**src/rtl/sa_output_collector_if.sv**
```systemverilog
// Array-output and tile-writeback signal bundle for the systolic array output collector.
// The slave modport is the collector; the master modport is the array/writeback side.
interface sa_output_collector_if #(
  parameter int unsigned N  = 4,
  parameter int unsigned DW = 16
);
  localparam int unsigned RowW = (N > 1) ? $clog2(N) : 1;

  logic              out_en;
  logic [RowW-1:0]   row_out;
  logic [DW*N-1:0]   array_output;
  logic              col_has_space;
  logic              tile_valid;
  logic              tile_ready;
  logic [DW*N-1:0]   tile_row_data;
  logic [RowW-1:0]   tile_row_idx;
  logic              tile_last;
  logic              order_err;
  logic              overflow_err;

  modport slave (
    input  out_en, row_out, array_output, tile_ready,
    output col_has_space, tile_valid, tile_row_data, tile_row_idx, tile_last,
           order_err, overflow_err
  );

  modport master (
    output out_en, row_out, array_output, tile_ready,
    input  col_has_space, tile_valid, tile_row_data, tile_row_idx, tile_last,
           order_err, overflow_err
  );
endinterface

```
**src/rtl/sa_output_collector.sv**
```systemverilog
// Collects drained systolic-array rows into a two-bank ping-pong tile buffer and
// streams each completed tile out one row per valid/ready beat.
module sa_output_collector #(
  parameter int unsigned N  = 4,
  parameter int unsigned DW = 16
) (
  input logic                     clk,
  input logic                     rst,
  sa_output_collector_if.slave    bus
);
  localparam int unsigned RowW = (N > 1) ? $clog2(N) : 1;
  localparam logic [RowW-1:0] LastRow = RowW'(N - 1);

  typedef enum logic [1:0] {StEmpty, StFilling, StFull} bank_st_e;

  logic [DW*N-1:0] mem_q [2][N];
  bank_st_e        state_q [2];
  logic            wr_bank_q;
  logic            rd_bank_q;
  logic [RowW-1:0] wr_row_q;
  logic [RowW-1:0] rd_row_q;
  logic            order_err_q;
  logic            overflow_err_q;

  logic wr_full;
  logic tile_valid;
  logic rd_fire;

  assign wr_full    = (state_q[wr_bank_q] == StFull);
  assign tile_valid = (state_q[rd_bank_q] == StFull);
  assign rd_fire    = tile_valid && bus.tile_ready;

  always_ff @(posedge clk or posedge rst) begin
    if (rst) begin
      for (int b = 0; b < 2; b++) begin
        state_q[b] <= StEmpty;
        for (int r = 0; r < int'(N); r++) begin
          mem_q[b][r] <= '0;
        end
      end
      wr_bank_q      <= 1'b0;
      rd_bank_q      <= 1'b0;
      wr_row_q       <= '0;
      rd_row_q       <= '0;
      order_err_q    <= 1'b0;
      overflow_err_q <= 1'b0;
    end else begin
      // Write and read never touch the same bank in one cycle: a write needs a
      // non-FULL bank, a read beat needs a FULL one.
      if (bus.out_en) begin
        if (wr_full) begin
          overflow_err_q <= 1'b1;
        end else begin
          mem_q[wr_bank_q][bus.row_out] <= bus.array_output;
          if (bus.row_out != wr_row_q) begin
            order_err_q <= 1'b1;
          end
          if (wr_row_q == LastRow) begin
            state_q[wr_bank_q] <= StFull;
            wr_bank_q          <= ~wr_bank_q;
            wr_row_q           <= '0;
          end else begin
            state_q[wr_bank_q] <= StFilling;
            wr_row_q           <= wr_row_q + 1'b1;
          end
        end
      end
      if (rd_fire) begin
        if (rd_row_q == LastRow) begin
          state_q[rd_bank_q] <= StEmpty;
          rd_bank_q          <= ~rd_bank_q;
          rd_row_q           <= '0;
        end else begin
          rd_row_q <= rd_row_q + 1'b1;
        end
      end
    end
  end

  assign bus.col_has_space = ~wr_full;
  assign bus.tile_valid    = tile_valid;
  assign bus.tile_row_data = mem_q[rd_bank_q][rd_row_q];
  assign bus.tile_row_idx  = rd_row_q;
  assign bus.tile_last     = tile_valid && (rd_row_q == LastRow);
  assign bus.order_err     = order_err_q;
  assign bus.overflow_err  = overflow_err_q;

endmodule

```
**src/flat_wrapper.sv**
```systemverilog
// flat-port wrapper written by rule: the top's interface ports become plain ports
module sa_output_collector_flat 
#(
  parameter int unsigned N  = 4,
  parameter int unsigned DW = 16
)
  (clk, rst, bus_out_en, bus_row_out, bus_array_output, bus_tile_ready, bus_col_has_space, bus_tile_valid, bus_tile_row_data, bus_tile_row_idx, bus_tile_last, bus_order_err, bus_overflow_err);
  sa_output_collector_if #(.N(N), .DW(DW)) bus_i ();
  input logic clk;
  input logic rst;
  input wire logic [$bits(bus_i.out_en)-1:0] bus_out_en;
  input wire logic [$bits(bus_i.row_out)-1:0] bus_row_out;
  input wire logic [$bits(bus_i.array_output)-1:0] bus_array_output;
  input wire logic [$bits(bus_i.tile_ready)-1:0] bus_tile_ready;
  output wire logic [$bits(bus_i.col_has_space)-1:0] bus_col_has_space;
  output wire logic [$bits(bus_i.tile_valid)-1:0] bus_tile_valid;
  output wire logic [$bits(bus_i.tile_row_data)-1:0] bus_tile_row_data;
  output wire logic [$bits(bus_i.tile_row_idx)-1:0] bus_tile_row_idx;
  output wire logic [$bits(bus_i.tile_last)-1:0] bus_tile_last;
  output wire logic [$bits(bus_i.order_err)-1:0] bus_order_err;
  output wire logic [$bits(bus_i.overflow_err)-1:0] bus_overflow_err;
  assign bus_i.out_en = bus_out_en;
  assign bus_i.row_out = bus_row_out;
  assign bus_i.array_output = bus_array_output;
  assign bus_i.tile_ready = bus_tile_ready;
  assign bus_col_has_space = bus_i.col_has_space;
  assign bus_tile_valid = bus_i.tile_valid;
  assign bus_tile_row_data = bus_i.tile_row_data;
  assign bus_tile_row_idx = bus_i.tile_row_idx;
  assign bus_tile_last = bus_i.tile_last;
  assign bus_order_err = bus_i.order_err;
  assign bus_overflow_err = bus_i.overflow_err;
  sa_output_collector #(.N(N), .DW(DW)) u_core (.clk(clk), .rst(rst), .bus(bus_i));
endmodule
```
**config.mk**
```make
export PLATFORM = ihp-sg13g2
export DESIGN_NAME = sa_output_collector_flat
export DESIGN_NICKNAME = d
export VERILOG_FILES = /design/src/rtl/sa_output_collector_if.sv /design/src/rtl/sa_output_collector.sv /design/src/flat_wrapper.sv
export SDC_FILE = /design/constraint.sdc
export NUM_CORES = 1
export LEC_CHECK = 0
export ABC_AREA = 1
export BUFFER_PORTS_ARGS = -buffer_cell sg13g2_buf_2
export CELL_PAD_IN_SITES_DETAIL_PLACEMENT = 2
export CELL_PAD_IN_SITES_GLOBAL_PLACEMENT = 2
export CORE_UTILIZATION = 45
export CTS_BUF_LIST = sg13g2_buf_4
export CTS_CLUSTER_SIZE = 7
export DETAILED_ROUTE_END_ITERATION = 7
export PLACE_DENSITY_LB_ADDON = 0.12
export REMOVE_ABC_BUFFERS = 1
export SETUP_SLACK_MARGIN = 0.02
export SYNTH_ARGS = -nofsm -noshare
export SYNTH_HDL_FRONTEND = slang
export SYNTH_SLANG_ARGS = --single-unit
```
**constraint.sdc**
```tcl
create_clock -name clk -period 23.5 [get_ports clk]
set_clock_uncertainty 0.1 [all_clocks]
set_input_delay 4.7 -clock clk [delete_from_list [all_inputs] [get_ports clk]]
set_output_delay 4.7 -clock clk [all_outputs]
set_load 0.01 [all_outputs]
```
==> run_results.csv, run 1 <==
group,metric,value,unit
timing,rsz_0062_raised_after_global_routing,"false",
global_route,globalRouteOverflowTotal,0,
status,violations_in_the_final_reports,"max-fanout violations",
cts,clock_path_buffers,3,
routing,route.detailed.drc,0,
setup_path,worst-r2r-setup-slack,20.73,ns
layout,most_frequent_standard_cell_in_the_layout_excluding_fill_and_tap_cells,"sg13g2_o21ai_1",
setup_path,r2r_cells,12,
timing,finalHoldViolations,0,
yosys,post_synth_main_area_contributors,"sg13g2_dfrbpq_1, sg13g2_o21ai_1, sg13g2_nand2_1",
global_route,most_used_layer_global_route,"Metal2",
timing,final_critical_path_setup_slack,15.91,ns
placement,dp_worst_setup_slack,16.21,ns
timing,final-setup-viol-count,0,
yosys,synth-seq-area-share,50.9,%
routing,detail_route.wirelength,106000,um
yosys,syn-cell-area,50400,um2
floorplan,floorplan.die.height,370,um
layout,fin_nets,3598,
timing,drv_fanout,1,
routing,ant_nets,0,
cts,cts_buffers,115,
cts,worst_setup_hold_path_clk_slew,0.04,ns
global_route,grt_first_pass_wirelength,167000,um
min_path,min_delay_path_depth,1,
yosys,synthDominantAreaCellType,"sg13g2_dfrbpq_1",
setup_path,timing.critical_path.from_type,"flip-flop",
job,maxCapViolCount,0,
yosys,yosysWarningCount,1,
setup_path,cp.required,18.70,ns
routing,drt-initial-drc-count,833,
min_path,worstHoldPathType,"reg -> reg",
floorplan,die-area,137000,um2
routing,drt_pre_antenna_iters,4,
cts,clock-root-buffer,"sg13g2_buf_4",
floorplan,nWellTaps,0,
cts,post_cts.resized_instances,0,
yosys,syn_inst,3185,
global_route,pin_count_of_the_biggest_net_entering_global_routing,17,
setup_path,worstPathMaxFanout,8,
setup_path,critical-path-slowest-cell,"sg13g2_nor2_1",
routing,routed-via-count,21500,
timing,fmax,0.132,GHz
setup_path,critical_path.cell_chain,"inv_1, nor2_1, buf_1, buf_1, buf_1, buf_1, a22oi_1, nand2_1, buf_2",
setup_path,rr_startpoint,"u_core.state_q[2]",
timing,setup_total_negative_slack,0,ns
layout,insertedDiodeCount,0,
timing,layout_min_cycle_time,7.59,ns
timing,finalCritPeriodShare,32.3,%
cts,clk_latency,0.54,ns
placement,globalplace.congestion,0.479,
floorplan,floorplan_row_count,88,
yosys,syn_area_per_cell,15.8,um2
setup_path,critical_path.reg2reg.endpoint,"u_core.mem_q[261]",
placement,placement.io_buffers,140,
timing,report.final.slew_viol_count,0,
routing,vias_per_cell,5.99,
setup_path,worst-endpoint-arrival,2.79,ns
setup_path,timing.setup.critical_path_class,"reg -> out",
floorplan,die-width,370,um
pwr,leakage,3870,nW
layout,area_delta_synth_final,1.05,%
floorplan,floorplan.core_area,111000,um2
timing,timing.max_slew.rel_slack,78.4,%
floorplan,floorplan.io_pins,141,
min_path,min-delay-start,"u_core.bus.order_err",
yosys,yosys_reg_bits,524,
yosys,yosys.cell_types.count,24,
status,run_status,"finished with violations",
min_path,hold_path_end,"u_core.bus.order_err",
layout,most-common-layout-cells,"sg13g2_o21ai_1, sg13g2_nand2_1, sg13g2_inv_1",
setup_path,crit_top_cell,"sg13g2_buf_1",
floorplan,floorplan.initialDensity,45.4,%
global_route,initial_antenna_violation_count,1,
placement,dpl.hpwl,80000,um
setup_path,max_stage_delay,0.49,ns
cts,clock_tree_from_tritoncts,"done",
timing,worst-slew-pin-transition,0.541,ns
pwr,vdd_drop_max,1.63,mV
yosys,synth_largest_type_area_fraction,50.9,%
cts,postCtsSetupBuffers,0,
setup_path,cell_family_contributing_the_most_delay_on_the_critical_path,"buffers and inverters",
global_route,metal2_usage_in_global_routing,25.7,%
global_route,gr-usage-metal3,15.6,%
global_route,grt_pass1_vias,23600,
pwr,pwr_density_cell,64.7,nW/um2
cts,clock_tree.htree_level_count,4,
routing,route.detailed.wl_per_inst,29.5,um
cts,ctsHoldBuffers,0,
global_route,groute.usage.overall,10.1,%
global_route,gr-usage-metal4,0.0461,%
setup_path,kind_of_capture_point_of_the_worst_setup_path,"primary output",
cts,clock_sink_count,524,
setup_path,worst-path-buf-inv,6,
layout,post_route_cells_drive_above_1_share,14.5,%
-- state kept, by name, summed over array words and instances (netlist names) --
register	cells
u_core.bus.tile_row_idx	2
u_core.state_q	4
u_core.bus.overflow_err	1
u_core.bus.order_err	1
u_core.mem_q	512
u_core.wr_bank_q	1
u_core.wr_row_q	2
u_core.rd_bank_q	1
-- cells in the mapped netlist --
master and n:
sg13g2_nand2b_1 1, sg13g2_nand4_1 1, sg13g2_inv_4 4, sg13g2_a22oi_1 64
sg13g2_buf_8 67, sg13g2_nor2_1 4, sg13g2_nor2_2 2, sg13g2_nand2_1 626
sg13g2_buf_2 133, sg13g2_nor2b_2 8, sg13g2_buf_16 56, sg13g2_xnor2_1 1
sg13g2_inv_2 2, sg13g2_nand2_2 227, sg13g2_nor2b_1 4, sg13g2_buf_1 15
sg13g2_dfrbpq_1 524, sg13g2_buf_4 12, sg13g2_inv_1 518, sg13g2_xor2_1 4
sg13g2_nand3_1 9, sg13g2_a21oi_1 131, sg13g2_a21o_1 1, sg13g2_o21ai_1 771
-- per-layer routing --
| metal | vias to the layer above | wire length [um] |
|---|---|---|
| Metal1 | 11200 | - |
| Metal2 | 10200 | 59500 |
| Metal3 | 203 | 45300 |
| Metal4 | 2 | 1370 |
| Metal5 | - | 21 |
-- how the worst max path moves through the flow --
stage,slack (ns),to,depth (start not counted),from
detailed placement,16.21,u_core.mem_q[261],11,bus_out_en
finish,15.91,bus_tile_row_data[63],9,u_core.bus.tile_row_idx[1]
global placement,16.33,u_core.mem_q[260],11,bus_out_en
CTS,15.83,bus_tile_row_data[63],9,u_core.bus.tile_row_idx[1]
global route,15.61,bus_tile_row_data[63],9,u_core.bus.tile_row_idx[1]
floorplan,9.69,u_core.bus.order_err,1,rst
-- cell families after synthesis --
group | Yosys count | synth area share (%)
compound gates | 967 | 17.6
simple gates | 882 | 14.5
buf+inv | 807 | 16.8
flops | 524 | 50.9
xor+xnor | 5 | 0.144
-- area by class of cell --
type | count | area (um2)
clock buffer | 129 | 1870
clock inverter | 56 | 319
fill | 7443 | 60200
inverter | 524 | 2880
multi-input combinational | 1854 | 16300
sequential | 524 | 25700
timing repair buffer | 509 | 3950
-- report_power, final --
part / internal [mW] / switching [mW]
registers: 1.78 / 0.107
logic: 0.348 / 0.615
clock network: 0.208 / 0.236
-- stage by stage --
stage	cells	area [um2]	util (%)	total power [mW]	hold WS, ns
floorplan	2902	44800	-	2.59	0.176
global placement	3411	48800	43.9	2.82	0.176
detailed placement	3411	48800	43.9	2.87	0.178
CTS	3596	51000	45.9	3.32	0.193
global route	3596	51000	45.9	3.50	0.205
finish	3596	51000	45.9	3.29	0.190
(Power assumes the default switching activity.)
==> run 2: changes to the inputs <==
CORE_UTILIZATION = 42   (was 45)
clock period = 7.25 ns   (was 23.5 ns; I/O delays follow)
==> run_results.csv, run 2 (synthesis gave the netlist of run 1 again) <==
group,metric,value,unit
placement,dpl.hpwl,81900,um
setup_path,kind_of_capture_point_of_the_worst_setup_path,"primary output",
global_route,metal2_usage_in_global_routing,23.8,%
global_route,groute.usage.overall,9.63,%
floorplan,die-width,382,um
setup_path,worst-endpoint-arrival,3.05,ns
pwr,power_frac_seq,57.2,%
layout,insertedDiodeCount,0,
floorplan,floorplan.initialDensity,42.4,%
timing,finalCritPeriodShare,63.4,%
setup_path,worstPathMaxFanout,8,
routing,drt-initial-drc-count,779,
global_route,grt_pass1_vias,23700,
pwr,p_sw,3.11,mW
layout,post-route-util,42.8,%
layout,largest_register_ff_count,512,
cts,cts_buffers,119,
status,run_status,"finished with violations",
routing,drt_pre_antenna_iters,5,
cts,post_cts.resized_instances,0,
setup_path,max_stage_delay,0.30,ns
pwr,sw_frac_of_total,29.1,%
routing,routed-via-count,21400,
setup_path,crit_top_cell,"sg13g2_buf_1",
pwr,internal-power,7.57,mW
placement,placement.io_buffers,140,
timing,report.final.slew_viol_count,0,
routing,vias_per_cell,5.93,
global_route,gr-usage-metal3,15.4,%
pwr,vdd_drop_max,5.22,mV
global_route,initial_antenna_violation_count,0,
layout,post_route_cells_drive_above_1_share,14.4,%
layout,reg.largest.list,"u_core.mem_q: 512 flops, u_core.state_q: 4 flops",
routing,detail_route.wirelength,107000,um
floorplan,floorplan.die.height,382,um
global_route,pin_count_of_the_biggest_net_entering_global_routing,17,
placement,dpl_cell_area,48800,um2
layout,num-fill-cells,7990,
floorplan,die-area,146000,um2
cts,clock_sink_count,524,
routing,ant_nets,0,
timing,setup_total_negative_slack,0,ns
routing,route.detailed.wl_per_inst,29.8,um
timing,worst-slew-pin-transition,0.407,ns
setup_path,timing.critical_path.from_type,"flip-flop",
global_route,grt_first_pass_wirelength,168000,um
floorplan,floorplan.io_pins,141,
layout,finish.instance_area,51000,um2
pwr,power,10.7,mW
timing,layout_min_cycle_time,4.60,ns
placement,globalplace.congestion,0.486,
floorplan,floorplan_row_count,91,
timing,smallest_hold_slack,0.190,ns
layout,most-common-layout-cells,"sg13g2_o21ai_1, sg13g2_nand2_1, sg13g2_inv_1",
layout,most_frequent_standard_cell_in_the_layout_excluding_fill_and_tap_cells,"sg13g2_o21ai_1",
cts,clock_path_buffers,3,
routing,route.detailed.drc,0,
layout,area_delta_synth_final,1.11,%
timing,final-setup-viol-count,0,
layout,fin_nets,3607,
status,violations_in_the_final_reports,"max-fanout violations",
min_path,worstHoldPathType,"reg -> reg",
cts,clk_latency,0.55,ns
layout,multi_input_area,16300,um2
setup_path,cp.required,5.70,ns
global_route,globalRouteOverflowTotal,0,
pwr,pwr_density_cell,209,nW/um2
floorplan,nWellTaps,0,
job,maxCapViolCount,0,
cts,postCtsSetupBuffers,0,
timing,drv_fanout,1,
timing,finalHoldViolations,0,
floorplan,floorplan.core_area,119000,um2
pwr,power.combinational.fraction,29.3,%
cts,clock_tree_from_tritoncts,"done",
cts,clock-root-buffer,"sg13g2_buf_4",
cts,clock_tree.htree_level_count,4,
layout,final-seq-area,25700,um2
cts,worst_setup_hold_path_clk_slew,0.05,ns
global_route,gr-usage-metal4,0.0605,%
setup_path,timing.setup.critical_path_class,"reg -> out",
pwr,power_frac_clock,13.5,%
timing,fmax,0.217,GHz
pwr,leakage,4380,nW
setup_path,critical-path-slowest-cell,"sg13g2_dfrbpq_1",
setup_path,critical_path.cell_chain,"buf_1, buf_1, buf_1, buf_1, buf_1, buf_1, buf_1, buf_1, buf_1, o21ai_1, a22oi_1, nand2_1, buf_2",
layout,largest_register,"u_core.mem_q",
timing,rsz_0062_raised_after_global_routing,"false",
cts,ctsHoldBuffers,0,
timing,timing.max_slew.rel_slack,83.8,%
global_route,most_used_layer_global_route,"Metal2",
==> run 2: cell count changes in the layout (fill, tap and decap cells not counted) <==
cell          previous run  this run
sg13g2_inv_1           566       565
sg13g2_buf_1           369       374
==> run 2: final timing paths <==
kind | startpoint | end | slack, ns | cells after the start
min in group asynchronous | rst | u_core.mem_q[77] | 1.23 | 2
min reg2reg | u_core.bus.overflow_err | u_core.bus.overflow_err | 0.19 | 1
max reg2reg | u_core.state_q[2] | u_core.mem_q[448] | 4.62 | 13
min | u_core.bus.overflow_err | u_core.bus.overflow_err | 0.19 | 1
max in group asynchronous | rst | u_core.mem_q[25] | 4.18 | 8
max | u_core.rd_bank_q | bus_tile_row_data[7] | 2.65 | 13
==> run 2: power groups by stage <==
stage,clock network (mW),logic (mW),registers (mW)
3_3_place_gp,0,3.02,6.14
4_1_cts,1.46,3.20,6.12
2_1_floorplan,0,2.07,6.33
3_5_place_dp,0,3.16,6.17
6_report,1.45,3.12,6.11
5_1_grt,1.58,3.58,6.20
==> run 2: per-stage QoR <==
| stage | worst slack (ns) | cells |
|---|---|---|
| detailed placement | 3.21 | 3416 |
| global placement | 3.37 | 3416 |
| CTS | 2.57 | 3600 |
| global route | 2.25 | 3600 |
| floorplan | -3.31 | 2902 |
| finish | 2.65 | 3600 |
==> run 2: metal layers <==
| metal | up-vias | routed length [um] | part of all wire, % |
|---|---|---|---|
| Metal3 | 120 | 46600 | 43 |
| Metal4 | 2 | 897 | 0.83 |
| Metal1 | 11200 | - | - |
| Metal5 | - | 7 | 0.0065 |
| Metal2 | 10100 | 59900 | 56 |
==> run 2: final cells by class <==
type | count | share of cell area (%)
inverter | 524 | 5.64
sequential | 524 | 50.3
clock inverter | 55 | 0.616
multi-input combinational | 1854 | 31.9
timing repair buffer | 514 | 7.81
clock buffer | 129 | 3.67
==> run 2: critical path: cells and delay by family (launching register included) <==
family	cells	cell delay, ns
AOI/OAI and AO/OA	2	0.22
and+or+nand+nor	1	0.09
DFF	1	0.30
buffers and inverters	10	1.90
==> run 3: changes to the inputs <==
CORE_UTILIZATION = 38   (was 42)
clock period = 3.8 ns   (was 7.25 ns; I/O delays follow)
==> run_results.csv, run 3 (synthesis gave the netlist of run 1 again) <==
group,metric,value,unit
floorplan,floorplan.core_area,132000,um2
placement,globalplace.congestion,0.482,
cts,clock_tree_from_tritoncts,"done",
layout,num-fill-cells,9050,
timing,finalCritPeriodShare,82.6,%
routing,detail_route.wirelength,112000,um
cts,worst_setup_hold_path_clk_slew,0.05,ns
layout,final-seq-area,25700,um2
setup_path,worstPathMaxFanout,8,
timing,fmax,0.318,GHz
timing,final-setup-viol-count,0,
placement,dpl.hpwl,84300,um
layout,area_delta_synth_final,2.05,%
pwr,vdd_drop_max,14.6,mV
floorplan,floorplan_row_count,96,
floorplan,nWellTaps,0,
layout,fin_nets,3642,
cts,cts_buffers,120,
cts,clk_latency,0.54,ns
floorplan,die-width,399,um
routing,route.detailed.drc,0,
timing,rsz_0062_raised_after_global_routing,"false",
layout,largest_register,"u_core.mem_q",
setup_path,cp.required,2.94,ns
floorplan,floorplan.initialDensity,38.2,%
cts,clock-root-buffer,"sg13g2_buf_4",
timing,worst-slew-pin-transition,0.552,ns
setup_path,critical-path-slowest-cell,"sg13g2_dfrbpq_1",
floorplan,floorplan.io_pins,141,
floorplan,floorplan.die.height,399,um
timing,finalHoldViolations,0,
timing,smallest_hold_slack,0.200,ns
layout,largest_register_ff_count,512,
cts,clock_sink_count,524,
timing,drv_fanout,1,
timing,timing.max_slew.rel_slack,78.0,%
routing,vias_per_cell,5.94,
pwr,leakage,5150,nW
layout,most_frequent_standard_cell_in_the_layout_excluding_fill_and_tap_cells,"sg13g2_o21ai_1",
status,violations_in_the_final_reports,"max-fanout violations",
routing,drt_pre_antenna_iters,5,
timing,setup_total_negative_slack,0,ns
timing,report.final.slew_viol_count,0,
cts,clock_tree.htree_level_count,4,
setup_path,timing.setup.critical_path_class,"reg -> out",
floorplan,die-area,159000,um2
setup_path,kind_of_capture_point_of_the_worst_setup_path,"primary output",
min_path,worstHoldPathType,"reg -> reg",
global_route,grt_first_pass_wirelength,174000,um
pwr,pwr_density_cell,398,nW/um2
setup_path,timing.critical_path.from_type,"flip-flop",
routing,ant_nets,0,
setup_path,max_stage_delay,0.28,ns
cts,post_cts.resized_instances,0,
cts,postCtsSetupBuffers,0,
layout,most-common-layout-cells,"sg13g2_o21ai_1, sg13g2_nand2_1, sg13g2_inv_1",
setup_path,crit_top_cell,"sg13g2_buf_1",
cts,ctsHoldBuffers,0,
pwr,power,20.5,mW
placement,placement.io_buffers,140,
routing,routed-via-count,21600,
layout,insertedDiodeCount,0,
layout,post-route-util,39.0,%
layout,multi_input_area,16300,um2
global_route,grt_pass1_vias,24000,
setup_path,critical_path.cell_chain,"buf_1, buf_1, buf_1, buf_1, buf_1, buf_1, nand2_1, o21ai_1, a22oi_1, nand2_1, buf_2",
routing,drt-initial-drc-count,876,
job,maxCapViolCount,0,
timing,layout_min_cycle_time,3.14,ns
cts,clock_path_buffers,3,
setup_path,worst-endpoint-arrival,2.28,ns
routing,route.detailed.wl_per_inst,30.7,um
layout,post_route_cells_drive_above_1_share,15.3,%
layout,reg.largest.list,"u_core.mem_q: 512 flops, u_core.state_q: 4 flops",
global_route,pin_count_of_the_biggest_net_entering_global_routing,17,
global_route,groute.usage.overall,9.13,%
global_route,initial_antenna_violation_count,1,
status,run_status,"finished with violations",
global_route,globalRouteOverflowTotal,0,
[run 3: changes by cell type in the layout (fill, tap and decap cells not counted)]
cell / previous run / this run
sg13g2_buf_2: 140 / 162
sg13g2_buf_8: 0 / 4
sg13g2_inv_2: 10 / 13
sg13g2_inv_1: 565 / 568
sg13g2_inv_4: 4 / 7
sg13g2_buf_1: 374 / 375
sg13g2_buf_4: 129 / 136
[run 3: critical path: cells and delay by family, from the launching register on]
kind	cells	cell delay (ns)
AND/OR/NAND/NOR	2	0.14
flip-flops	1	0.28
buffers and inverters	7	1.17
AO/OA/AOI/OAI	2	0.15
[run 3: final timing paths]
| path | from | end | slack, ns | cells past startpoint |
|---|---|---|---|---|
| max | u_core.rd_bank_q | bus_tile_row_data[42] | 0.66 | 11 |
| min | u_core.mem_q[25] | u_core.mem_q[25] | 0.20 | 2 |
| max reg2reg | u_core.state_q[2] | u_core.mem_q[332] | 1.63 | 9 |
| min reg2reg | u_core.mem_q[25] | u_core.mem_q[25] | 0.20 | 2 |
| max in group asynchronous | rst | u_core.mem_q[281] | 1.90 | 7 |
| min in group asynchronous | rst | u_core.mem_q[291] | 0.80 | 3 |
[run 3: layout make-up]
class | instances | share of cell area [%]
clock buffer | 129 | 3.64
clock inverter | 64 | 0.747
inverter | 524 | 5.59
sequential | 524 | 49.9
multi-input combinational | 1854 | 31.6
timing repair buffer | 548 | 8.53
[run 3: where the power goes]
part | switching, mW | total (mW) | internal, mW
registers | 0.669 | 11.7 | 11.0
logic | 3.82 | 6.00 | 2.19
clock network | 1.51 | 2.82 | 1.30
total | 5.99 | 20.5 | 14.5
[run 3: per-stage QoR]
step,worst slack (ns),instance area (um2),cells
after floorplan,-6.07,44800,2902
final,0.660,51500,3643
after global placement,1.10,49200,3450
after global routing,0.322,51500,3643
after detailed placement,1.02,49200,3450
after CTS,0.584,51500,3643
[run 3: per-layer routing]
| metal | wire length [um] | share of wire, % | track usage [%] | vias to the layer above |
|---|---|---|---|---|
| Metal1 | - | - | - | 11300 |
| Metal2 | 60700 | 54 | 22.3 | 10300 |
| Metal3 | 50100 | 45 | 14.9 | 122 |
| Metal4 | 855 | 0.77 | 0.0236 | 2 |
| Metal5 | 24 | 0.021 | 0 | - |
